$ cat config.mk
export PLATFORM = asap7
export DESIGN_NAME = gpt_input_filter_flat
export DESIGN_NICKNAME = d
export VERILOG_FILES = /design/src/rtl/gpt_input_filter_pkg.sv /design/src/rtl/gpt_input_filter_if.sv /design/src/rtl/gpt_input_filter_ch.sv /design/src/rtl/gpt_input_filter.sv /design/src/flat_wrapper.sv
export SDC_FILE = /design/constraint.sdc
export NUM_CORES = 1
export LEC_CHECK = 0
export ABC_AREA = 1
export BUFFER_PORTS_ARGS = -buffer_cell BUFx4_ASAP7_75t_R
export CORE_ASPECT_RATIO = 2
export CORE_MARGIN = 1
export CORE_UTILIZATION = 25
export CORNER = TC
export DETAILED_ROUTE_END_ITERATION = 8
export PLACE_DENSITY = 0.38
export SLEW_MARGIN = 30
export SYNTH_ARGS = -nofsm -noshare
export SYNTH_HDL_FRONTEND = slang
export SYNTH_SLANG_ARGS = --single-unit
$ cat constraint.sdc
# times in ps, capacitances in fF
create_clock -name clk_i -period 338 [get_ports clk_i]
set_input_delay 16.9 -clock clk_i [delete_from_list [all_inputs] [get_ports clk_i]]
set_output_delay 16.9 -clock clk_i [all_outputs]
set_load 0.5 [all_outputs]
$ cat src/rtl/gpt_input_filter_pkg.sv
// Shared types and helpers for the timer input-capture filter.
// icf_decode maps a 4-bit filter code to its sampling divider (log2) and sample count.
package gpt_filter_pkg;

    localparam int PRESC_W = 5;
    localparam int CNT_W   = 3;

    typedef logic [3:0] icf_t;

    typedef struct packed {
        logic [2:0] div_log2;
        logic [3:0] n;
    } filt_cfg_t;

    function automatic filt_cfg_t icf_decode(input icf_t icf);
        filt_cfg_t cfg;
        case (icf)
            4'h0:    cfg = '{3'd0, 4'd1};
            4'h1:    cfg = '{3'd0, 4'd2};
            4'h2:    cfg = '{3'd0, 4'd4};
            4'h3:    cfg = '{3'd0, 4'd8};
            4'h4:    cfg = '{3'd1, 4'd6};
            4'h5:    cfg = '{3'd1, 4'd8};
            4'h6:    cfg = '{3'd2, 4'd6};
            4'h7:    cfg = '{3'd2, 4'd8};
            4'h8:    cfg = '{3'd3, 4'd6};
            4'h9:    cfg = '{3'd3, 4'd8};
            4'hA:    cfg = '{3'd4, 4'd5};
            4'hB:    cfg = '{3'd4, 4'd6};
            4'hC:    cfg = '{3'd4, 4'd8};
            4'hD:    cfg = '{3'd5, 4'd5};
            4'hE:    cfg = '{3'd5, 4'd6};
            default: cfg = '{3'd5, 4'd8};
        endcase
        return cfg;
    endfunction

endpackage

$ cat src/rtl/gpt_input_filter_if.sv
// Pin-side bundle between the timer inputs and the capture filter.
// The master drives enable, filter codes and raw inputs; the slave returns filtered levels and strobes.
interface gpt_input_filter_if #(parameter int CHANNELS = 4);
    import gpt_filter_pkg::*;

    logic                  en_i;
    icf_t [CHANNELS-1:0]   icf_i;
    logic [CHANNELS-1:0]   a_i;
    logic [CHANNELS-1:0]   af_o;
    logic [CHANNELS-1:0]   rise_o;
    logic [CHANNELS-1:0]   fall_o;

    modport master (output en_i, icf_i, a_i, input af_o, rise_o, fall_o);
    modport slave  (input en_i, icf_i, a_i, output af_o, rise_o, fall_o);

endinterface

$ cat src/rtl/gpt_input_filter_ch.sv
// One filter channel: synchroniser, code-change detect, consecutive-sample counter
// and registered level/edge outputs, sampling on ticks derived from the shared prescaler.
module gpt_input_filter_ch
    import gpt_filter_pkg::*;
#(
    parameter int SYNC_STAGES = 2
) (
    input  logic               clk_i,
    input  logic               aresetn_i,
    input  logic               en_i,
    input  logic [PRESC_W-1:0] presc_i,
    input  icf_t               icf_i,
    input  logic               a_i,
    output logic               af_o,
    output logic               rise_o,
    output logic               fall_o
);

    logic [SYNC_STAGES-1:0] sync_q;
    icf_t                   icf_q;
    logic [CNT_W-1:0]       cnt_q;
    filt_cfg_t              cfg;
    logic [PRESC_W-1:0]     tick_mask;
    logic                   s;
    logic                   tick;
    logic                   last_sample;

    assign cfg         = icf_decode(icf_i);
    // A divider of 2^L ticks when the low L prescaler bits are all ones; L=0 ticks every cycle.
    assign tick_mask   = PRESC_W'((32'd1 << cfg.div_log2) - 32'd1);
    assign tick        = &(presc_i | ~tick_mask);
    assign s           = sync_q[SYNC_STAGES-1];
    assign last_sample = ((CNT_W+1)'(cnt_q) + (CNT_W+1)'(1)) == cfg.n;

    always_ff @(posedge clk_i) begin
        if (!aresetn_i) begin
            sync_q <= '0;
        end else begin
            sync_q[0] <= a_i;
            for (int k = 1; k < SYNC_STAGES; k++) begin
                sync_q[k] <= sync_q[k-1];
            end
        end
    end

    // The previous code tracks the input during reset so a code held through reset is not seen as a change.
    always_ff @(posedge clk_i) begin
        icf_q  <= icf_i;
        rise_o <= 1'b0;
        fall_o <= 1'b0;
        if (!aresetn_i) begin
            cnt_q <= '0;
            af_o  <= 1'b0;
        end else if (!en_i || (icf_i != icf_q)) begin
            cnt_q <= '0;
        end else if (tick) begin
            if (s == af_o) begin
                cnt_q <= '0;
            end else if (last_sample) begin
                af_o   <= s;
                cnt_q  <= '0;
                rise_o <= s;
                fall_o <= ~s;
            end else begin
                cnt_q <= cnt_q + CNT_W'(1);
            end
        end
    end

endmodule

$ cat src/rtl/gpt_input_filter.sv
// Multi-channel timer input-capture filter: owns the shared sampling prescaler
// and replicates one independent filter channel per input pin.
module gpt_input_filter
    import gpt_filter_pkg::*;
#(
    parameter int CHANNELS    = 4,
    parameter int SYNC_STAGES = 2
) (
    input  logic                 clk_i,
    input  logic                 aresetn_i,
    gpt_input_filter_if.slave    bus
);

    logic [PRESC_W-1:0]  presc_q;
    logic [CHANNELS-1:0] af;
    logic [CHANNELS-1:0] rise;
    logic [CHANNELS-1:0] fall;

    always_ff @(posedge clk_i) begin
        if (!aresetn_i || !bus.en_i) begin
            presc_q <= '0;
        end else begin
            presc_q <= presc_q + PRESC_W'(1);
        end
    end

    for (genvar i = 0; i < CHANNELS; i++) begin : g_ch
        gpt_input_filter_ch #(
            .SYNC_STAGES (SYNC_STAGES)
        ) u_ch (
            .clk_i     (clk_i),
            .aresetn_i (aresetn_i),
            .en_i      (bus.en_i),
            .presc_i   (presc_q),
            .icf_i     (bus.icf_i[i]),
            .a_i       (bus.a_i[i]),
            .af_o      (af[i]),
            .rise_o    (rise[i]),
            .fall_o    (fall[i])
        );
    end

    assign bus.af_o   = af;
    assign bus.rise_o = rise;
    assign bus.fall_o = fall;

endmodule

$ cat src/flat_wrapper.sv
// flat-port wrapper written by rule: the top's interface ports become plain ports
module gpt_input_filter_flat import gpt_filter_pkg::*;
#(
    parameter int CHANNELS    = 4,
    parameter int SYNC_STAGES = 2
)
  (clk_i, aresetn_i, bus_en_i, bus_icf_i, bus_a_i, bus_af_o, bus_rise_o, bus_fall_o);
  gpt_input_filter_if #(.CHANNELS(CHANNELS)) bus_i ();
  input  logic clk_i;
  input  logic aresetn_i;
  input wire logic [$bits(bus_i.en_i)-1:0] bus_en_i;
  input wire logic [$bits(bus_i.icf_i)-1:0] bus_icf_i;
  input wire logic [$bits(bus_i.a_i)-1:0] bus_a_i;
  output wire logic [$bits(bus_i.af_o)-1:0] bus_af_o;
  output wire logic [$bits(bus_i.rise_o)-1:0] bus_rise_o;
  output wire logic [$bits(bus_i.fall_o)-1:0] bus_fall_o;
  assign bus_i.en_i = bus_en_i;
  assign bus_i.icf_i = bus_icf_i;
  assign bus_i.a_i = bus_a_i;
  assign bus_af_o = bus_i.af_o;
  assign bus_rise_o = bus_i.rise_o;
  assign bus_fall_o = bus_i.fall_o;
  gpt_input_filter #(.CHANNELS(CHANNELS), .SYNC_STAGES(SYNC_STAGES)) u_core (.clk_i(clk_i), .aresetn_i(aresetn_i), .bus(bus_i));
endmodule
==> results of run 1 <==
## routing by layer
| metal | global-route usage (%) | wire [um] | share of wire, % |
|---|---|---|---|
| M2 | 9.469 | 407 | 41 |
| M3 | 9.487 | 526 | 53 |
| M4 | 0.8445 | 30 | 3.0 |
| M5 | 1.417 | 24 | 2.4 |
| M6 | 0 | 0 | 0 |
| M7 | 0 | 0 | 0 |
## Yosys cell counts (11+ instances only)
| library cell | count |
|---|---|
| OAI21x1_ASAP7_75t_R | 32 |
| AOI21x1_ASAP7_75t_R | 38 |
| NOR2x1_ASAP7_75t_R | 31 |
| XNOR2x2_ASAP7_75t_R | 11 |
| OR3x1_ASAP7_75t_R | 12 |
| AO21x1_ASAP7_75t_R | 19 |
| NAND2x1_ASAP7_75t_R | 43 |
| AND2x2_ASAP7_75t_R | 15 |
| AND3x1_ASAP7_75t_R | 11 |
| XOR2x2_ASAP7_75t_R | 33 |
| DFFHQNx1_ASAP7_75t_R | 53 |
| OA21x2_ASAP7_75t_R | 12 |
| BUFx2_ASAP7_75t_R | 15 |
| INVx1_ASAP7_75t_R | 56 |
| INVx2_ASAP7_75t_R | 13 |
## final cells by class
type / count / area share, %
timing repair buffer: 88 / 11.19
clock buffer: 7 / 1.602
inverter: 73 / 5.312
tap: 156 / 6.848
multi-input combinational: 305 / 51.67
sequential: 53 / 23.27
clock inverter: 1 / 0.1097
## sequential cells by signal, indices dropped and copies added, names as in the netlist
name and flops:
u_core.g_ch.u_ch.af_o 4, u_core.g_ch.u_ch.cnt_q 12, u_core.g_ch.u_ch.fall_o 4, u_core.g_ch.u_ch.icf_q 16, u_core.g_ch.u_ch.rise_o 4, u_core.g_ch.u_ch.sync_q 8, u_core.presc_q 5
## worst reg2reg max path: cells and delay by family (launching register included)
family / cells / stage delay (ps)
and+or+nand+nor: 2 / 60
buffers and inverters: 3 / 67
DFF: 1 / 74
AOI/OAI and AO/OA: 4 / 58
## timing repair
| action | in CTS | in global routing |
|---|---|---|
| setup buffers | 0 | 0 |
| endpoints found under the hold margin | 28 | 1 |
| hold buffers | 51 | 1 |
## through the flow
stage / hold WS, ps / utilization [%]
floorplan: 6.294 / -
global placement: 35.46 / 27.73
detailed placement: 35.22 / 27.73
CTS: 0.1317 / 29.92
global route: 0.7084 / 29.95
finish: 3.013 / 29.95
## kinds of logic (layout without fill, tap and decap cells)
family / after synthesis / after routing / share of synthesized area (%)
buffers and inverters: 100 / 169 / 11.21
DFF: 53 / 53 / 27.57
and+or+nand+nor: 154 / 154 / 27.20
xor gates and xnor gates: 47 / 47 / 13.52
AOI/OAI and AO/OA: 104 / 104 / 20.49
## worst max-delay path by stage
stage / from / endpoint / slack [ps] / cells after the start
2_1_floorplan: u_core.presc_q[1] / u_core.g_ch[2].u_ch.af_o / 82 / 9
3_3_place_gp: u_core.presc_q[1] / u_core.g_ch[2].u_ch.af_o / 72 / 9
3_5_place_dp: u_core.presc_q[1] / u_core.g_ch[2].u_ch.af_o / 68 / 9
4_1_cts: u_core.presc_q[4] / u_core.g_ch[3].u_ch.af_o / 65 / 9
5_1_grt: u_core.presc_q[4] / u_core.g_ch[3].u_ch.af_o / 53 / 9
6_report: u_core.presc_q[4] / u_core.g_ch[3].u_ch.af_o / 63 / 9
## power breakdown
part           internal [uW]  switching, uW  leakage [uW]
clock                   63.0           65.3       0.00153
sequential               186           2.61        0.0118
combinational           49.1           55.2        0.0408
total                    298            123        0.0541
==> run_results.csv, run 1 <==
group,metric,value,unit
global_route,grt_pass1_wl,1664,um
sta,setup_viol_count_final,0,
sta,max_slew.worst_pin.slew,59.82,ps
drt,totalWireLength,988,um
pwr,power_leakage,0.05414,uW
placed_design,place_inst,623,
drt,post-route-drc-count,0,
sta,normalized_max_slew_margin,81.31,%
cts,clock_tree.buffer_depth,2,
placed_design,port_buffers,34,
hold_path,number_of_instances_on_the_worst_hold_path,3,
cts,insertion_delay,64,ps
die,die_height,23.18,um
cells_and_area,instances_no_fill,683,
cells_and_area,multi_input_comb_area,34.32,um^2
die,core.rowCount,78,
synth,synth_seq_area_share,27.57,%
setup_path,worst_r2r_path_depth,9,
drt,ant_nets,0,
cts,cts_tree,"built",
sta,setup_ws,63.23,ps
pwr,p_total,420.9,uW
global_route,global_route.usage.total,4.394,%
synth,post_synth_num_cell_types,33,
hold_path,min_path_type,"in2reg",
cells_and_area,antenna-diode-count,0,
cells_and_area,final-seq-area,15.45,um^2
global_route,largest_net_degree_at_the_start_of_global_routing,19,
synth,yosysTopAreaCellShare,27.57,%
die,start_util,25.28,%
cts,cts-buffers-inserted,5,
setup_path,worstSetupStartpointType,"flip-flop",
synth,synth-warning-count,1,
outcome,status,"complete, no violations",
cells_and_area,layout.cell_area.non_filler,66.43,um^2
die,core,221.8,um^2
run,max_cap_viol_count,0,
global_route,vias_in_the_first_global_route,3564,
setup_path,setup.worst_path.end_class,"flip-flop",
die,die_width,12.59,um
setup_path,r2r_slack,63,ps
setup_path,critPathMaxFanout,4,
die,top_level_pins,35,
synth,synth.avg_cell_area,0.1224,um^2
setup_path,cp_top_family,"flip-flops",
setup_path,worst_path_max_delay_cell,"DFFHQNx1_ASAP7_75t_R",
sta,timing.final.max_slew_violations,0,
cells_and_area,nFillCells,1077,
synth,netlist_area_pre_place,56.06,um^2
setup_path,setup.worst_path.class,"reg2reg",
placed_design,preCtsSetupSlack,67.69,ps
die,fp.dieArea,291.7,um^2
cells_and_area,layout_common_cells,"INVx1_ASAP7_75t_R (56), DFFHQNx1_ASAP7_75t_R (53), BUFx2_ASAP7_75t_R (52)",
sta,timing.final.crit_period,274.8,ps
sta,unrepaired_setup_endpoints_after_global_routing,"no",
sta,worst_setup_skew_after_layout,6.707,ps
drt,drt_iter0_drc,50,
placed_design,place.detailed.hpwl,788.5,um
drt,vias,3537,
setup_path,crit_buf_inv,3,
drt,avgViaCountPerCell,5.179,
pwr,powerDensity,6336,nW/um^2
synth,synth.ff_latch_count,53,
cts,clock_tree.root_cell,"BUFx4_ASAP7_75t_R",
setup_path,regToRegEndpoint,"u_core.g_ch[3].u_ch.af_o",
setup_path,critical_path_cell_by_cell,"INVx1 > OR3x1 > AOI21x1 > OAI21x1 > INVx1 > NOR2x1 > INVx1 > OAI21x1 > AOI21x1",
synth,synth_top_flop_cell,"DFFHQNx1_ASAP7_75t_R",
placed_design,gp_congestion,0.5149,
setup_path,max_stage_delay,74,ps
hold_path,timing.hold.worst_endpoint,"u_core.g_ch[0].u_ch.icf_q[3]",
cts,clkSlewWorstSetupHoldPaths,36,ps
drt,drt_pass1_iterations,3,
sta,final.period_utilization,81.29,%
sta,max_freq,3.639,GHz
setup_path,required,386,ps
placed_design,placedInstanceArea,61.50,um^2
setup_path,reg2reg_from,"u_core.presc_q[4]",
cts,clock_tree.htree_level_count,2,
synth,largest_cells_by_area_after_synthesis,"DFFHQNx1_ASAP7_75t_R (28%), XOR2x2_ASAP7_75t_R (9.4%), AOI21x1_ASAP7_75t_R (7.9%), NAND2x1_ASAP7_75t_R (6.7%), OAI21x1_ASAP7_75t_R (6.7%)",
synth,synth.largest_area_cell,"DFFHQNx1_ASAP7_75t_R",
setup_path,critical_path.most_common_cell,"INVx1_ASAP7_75t_R",
cts,cts.sink_count,53,
synth,synthCells,458,
synth,syn-num-nets,481,
global_route,global_route_congestion_overflow_total,0,
cells_and_area,post_route_cells_drive_above_1_share,40.23,%
setup_path,arrival,323,ps
cells_and_area,nNetsFinal,549,
pwr,vdd.ir_drop.worst,0.001911,V
hold_path,min_from,"bus_icf_i[3]",
cells_and_area,layout.cells.most_common,"INVx1_ASAP7_75t_R",
cells_and_area,area.growth.synth_to_final,18.49,%
sta,final_hold_viol_count,0,
drt,wl_per_cell,1.447,um
cts,cts-resized-gates,0,
sta,setup_total_negative_slack,0,ps
synth,synth_async_sr_flop_share,0,%
No activity file was read; power rests on OpenSTA's default activity.
==> inputs of run 2 (changes only) <==
==> constraint.sdc (replaced) <==
# times in ps, capacitances in fF
create_clock -name clk_i -period 270 [get_ports clk_i]
set_input_delay 13.5 -clock clk_i [delete_from_list [all_inputs] [get_ports clk_i]]
set_output_delay 13.5 -clock clk_i [all_outputs]
set_load 0.5 [all_outputs]
==> run 2 against run 1 <==
Against the previous run: combinational power is 30% higher; sequential share of layout area is 0.47 points lower; clock power is 5% higher; worst hold slack better by 0.70 ps; clock-buffer cell count is 1 lower; maximum frequency is 5.7% higher; register-to-register slack worse by 53 ps; sequential cell count stayed put; utilization is 0.61 points higher; total power is 20% higher; clock skew is 2.5 ps lower; critical endpoint is now u_core.g_ch[2].u_ch.af_o; largest cell class unchanged; largest power group unchanged.
==> run_results.csv, run 2 (synthesis gave the netlist of run 1 again) <==
group,metric,value,unit
outcome,status,"complete, no violations",
setup_path,critical_path_cell_by_cell,"NOR2x1 > AND2x2 > AO21x1 > AND2x2 > NAND2x2 > NOR2x2 > INVx2 > OAI21x1 > AOI21x1",
sta,normalized_max_slew_margin,84.13,%
sta,final.period_utilization,96.24,%
setup_path,required,318,ps
pwr,vdd.ir_drop.worst,0.003090,V
cells_and_area,post_route_cells_drive_above_1_share,42.41,%
drt,wirelength_m2,433,um
cells_and_area,area.growth.synth_to_final,20.91,%
drt,drt_iter0_drc,21,
die,fp.dieArea,291.7,um^2
setup_path,worst_path_max_delay_cell,"DFFHQNx1_ASAP7_75t_R",
cts,cts.sink_count,53,
setup_path,max_stage_delay,73,ps
run,max_cap_viol_count,0,
cells_and_area,register_ranked_first_by_flip_flop_count,"u_core.g_ch.u_ch.icf_q",
pwr,power_leakage,0.05611,uW
setup_path,setup.worst_path.end_class,"flip-flop",
die,start_util,25.28,%
drt,routed-wl-m3,524,um
pwr,powerDensity,7452,nW/um^2
sta,max_slew.worst_pin.slew,50.78,ps
global_route,largest_net_degree_at_the_start_of_global_routing,19,
cts,insertion_delay,62,ps
sta,setup_ws,10.16,ps
hold_path,min_path_type,"in2reg",
die,core.rowCount,78,
cts,clock_tree.root_cell,"BUFx4_ASAP7_75t_R",
cells_and_area,nFillCells,1073,
cts,cts_tree,"built",
placed_design,preCtsSetupSlack,8.495,ps
global_route,vias_in_the_first_global_route,3471,
global_route,grt_pass1_wl,1644,um
drt,drt_pass1_iterations,2,
sta,final_hold_viol_count,0,
drt,avgViaCountPerCell,5.172,
drt,totalWireLength,1010,um
sta,max_freq,3.849,GHz
drt,post-route-drc-count,0,
cells_and_area,largest_register_ffs,16,
drt,wl_per_cell,1.437,um
sta,unrepaired_setup_endpoints_after_global_routing,"yes",
cells_and_area,nNetsFinal,569,
setup_path,arrival,308,ps
cts,clock_tree.buffer_depth,2,
setup_path,critPathMaxFanout,4,
setup_path,worstSetupStartpointType,"flip-flop",
setup_path,critical_path.most_common_cell,"AND2x2_ASAP7_75t_R",
cells_and_area,layout.cells.most_common,"BUFx2_ASAP7_75t_R",
pwr,p_total,505.1,uW
placed_design,gp_congestion,0.5142,
die,die_height,23.18,um
cts,cts-buffers-inserted,5,
die,die_width,12.59,um
global_route,global_route.usage.total,4.380,%
drt,vias,3636,
sta,setup_viol_count_final,0,
die,top_level_pins,35,
cts,cts-resized-gates,0,
die,core,221.8,um^2
cts,clkSlewWorstSetupHoldPaths,32,ps
cells_and_area,largest_registers,"u_core.g_ch.u_ch.icf_q (16), u_core.g_ch.u_ch.cnt_q (12), u_core.g_ch.u_ch.sync_q (8)",
sta,worst_setup_skew_after_layout,4.207,ps
sta,hold_ws,3.710,ps
drt,m4WireLength,32,um
global_route,global_route_congestion_overflow_total,0,
sta,timing.final.max_slew_violations,0,
drt,ant_nets,0,
cells_and_area,antenna-diode-count,0,
cells_and_area,layout_common_cells,"BUFx2_ASAP7_75t_R (60), INVx1_ASAP7_75t_R (56), DFFHQNx1_ASAP7_75t_R (53)",
sta,timing.final.crit_period,259.8,ps
placed_design,placedInstanceArea,62.37,um^2
cells_and_area,layout.cell_area.non_filler,67.78,um^2
placed_design,place.detailed.hpwl,794.9,um
placed_design,port_buffers,34,
cts,clock_tree.htree_level_count,2,
setup_path,setup.worst_path.class,"reg2reg",
==> run 2: area by class of cell <==
class,instances,area (um^2),share of cell area (%)
flip-flops and latches,53,15.45,22.80
repair buffers,108,9.069,13.38
clock inverters,2,0.1458,0.2151
multi-input cells,305,34.32,50.63
well taps,156,4.549,6.711
inverters,73,3.528,5.205
clock buffers,6,0.7144,1.054
==> run 2: what timing repair did <==
action	in CTS	in global routing
setup buffers	0	2
hold buffers	60	0
endpoints found under the hold margin	29	0
setup endpoints to repair	0	5
==> run 2: power by group <==
part	switching, uW	internal [uW]
Clock	81.9	52.5
Sequential	3.41	232
Combinational	70.1	64.8
==> run 2: path summary, 6_finish.rpt <==
kind	startpoint	end	slack, ps	depth (start not counted)
setup / recovery	u_core.presc_q[1]	u_core.g_ch[2].u_ch.af_o	10	9
hold / removal	bus_icf_i[5]	u_core.g_ch[1].u_ch.icf_q[1]	4	3
setup reg to reg	u_core.presc_q[1]	u_core.g_ch[2].u_ch.af_o	10	9
hold reg to reg	u_core.g_ch[1].u_ch.sync_q[0]	u_core.g_ch[1].u_ch.sync_q[1]	46	1
==> run 2: per-layer routing <==
metal  up-vias  global-route usage (%)  share of wire [%]
M5           0                   1.280                1.9
M7           -                       0                  0
M1        1603                       -                  -
M2        1954                   9.658                 43
M4          17                  0.9517                3.2
M6           0                       0                  0
M3          62                   9.293                 52
==> run 2: through the flow <==
stage               instances  TNS (ps)  utilization [%]
floorplan                 458         0                -
global placement          633         0            28.13
detailed placement        633         0            28.13
CTS                       701         0            30.49
global route              703    -8.244            30.57
finish                    703         0            30.57
==> run 2: critical path, delay by kind of cell (launching register included) <==
kind            cells  cell delay [ps]
flops               1               73
compound gates      3               46
simple gates        5              116
buf+inv             1               10
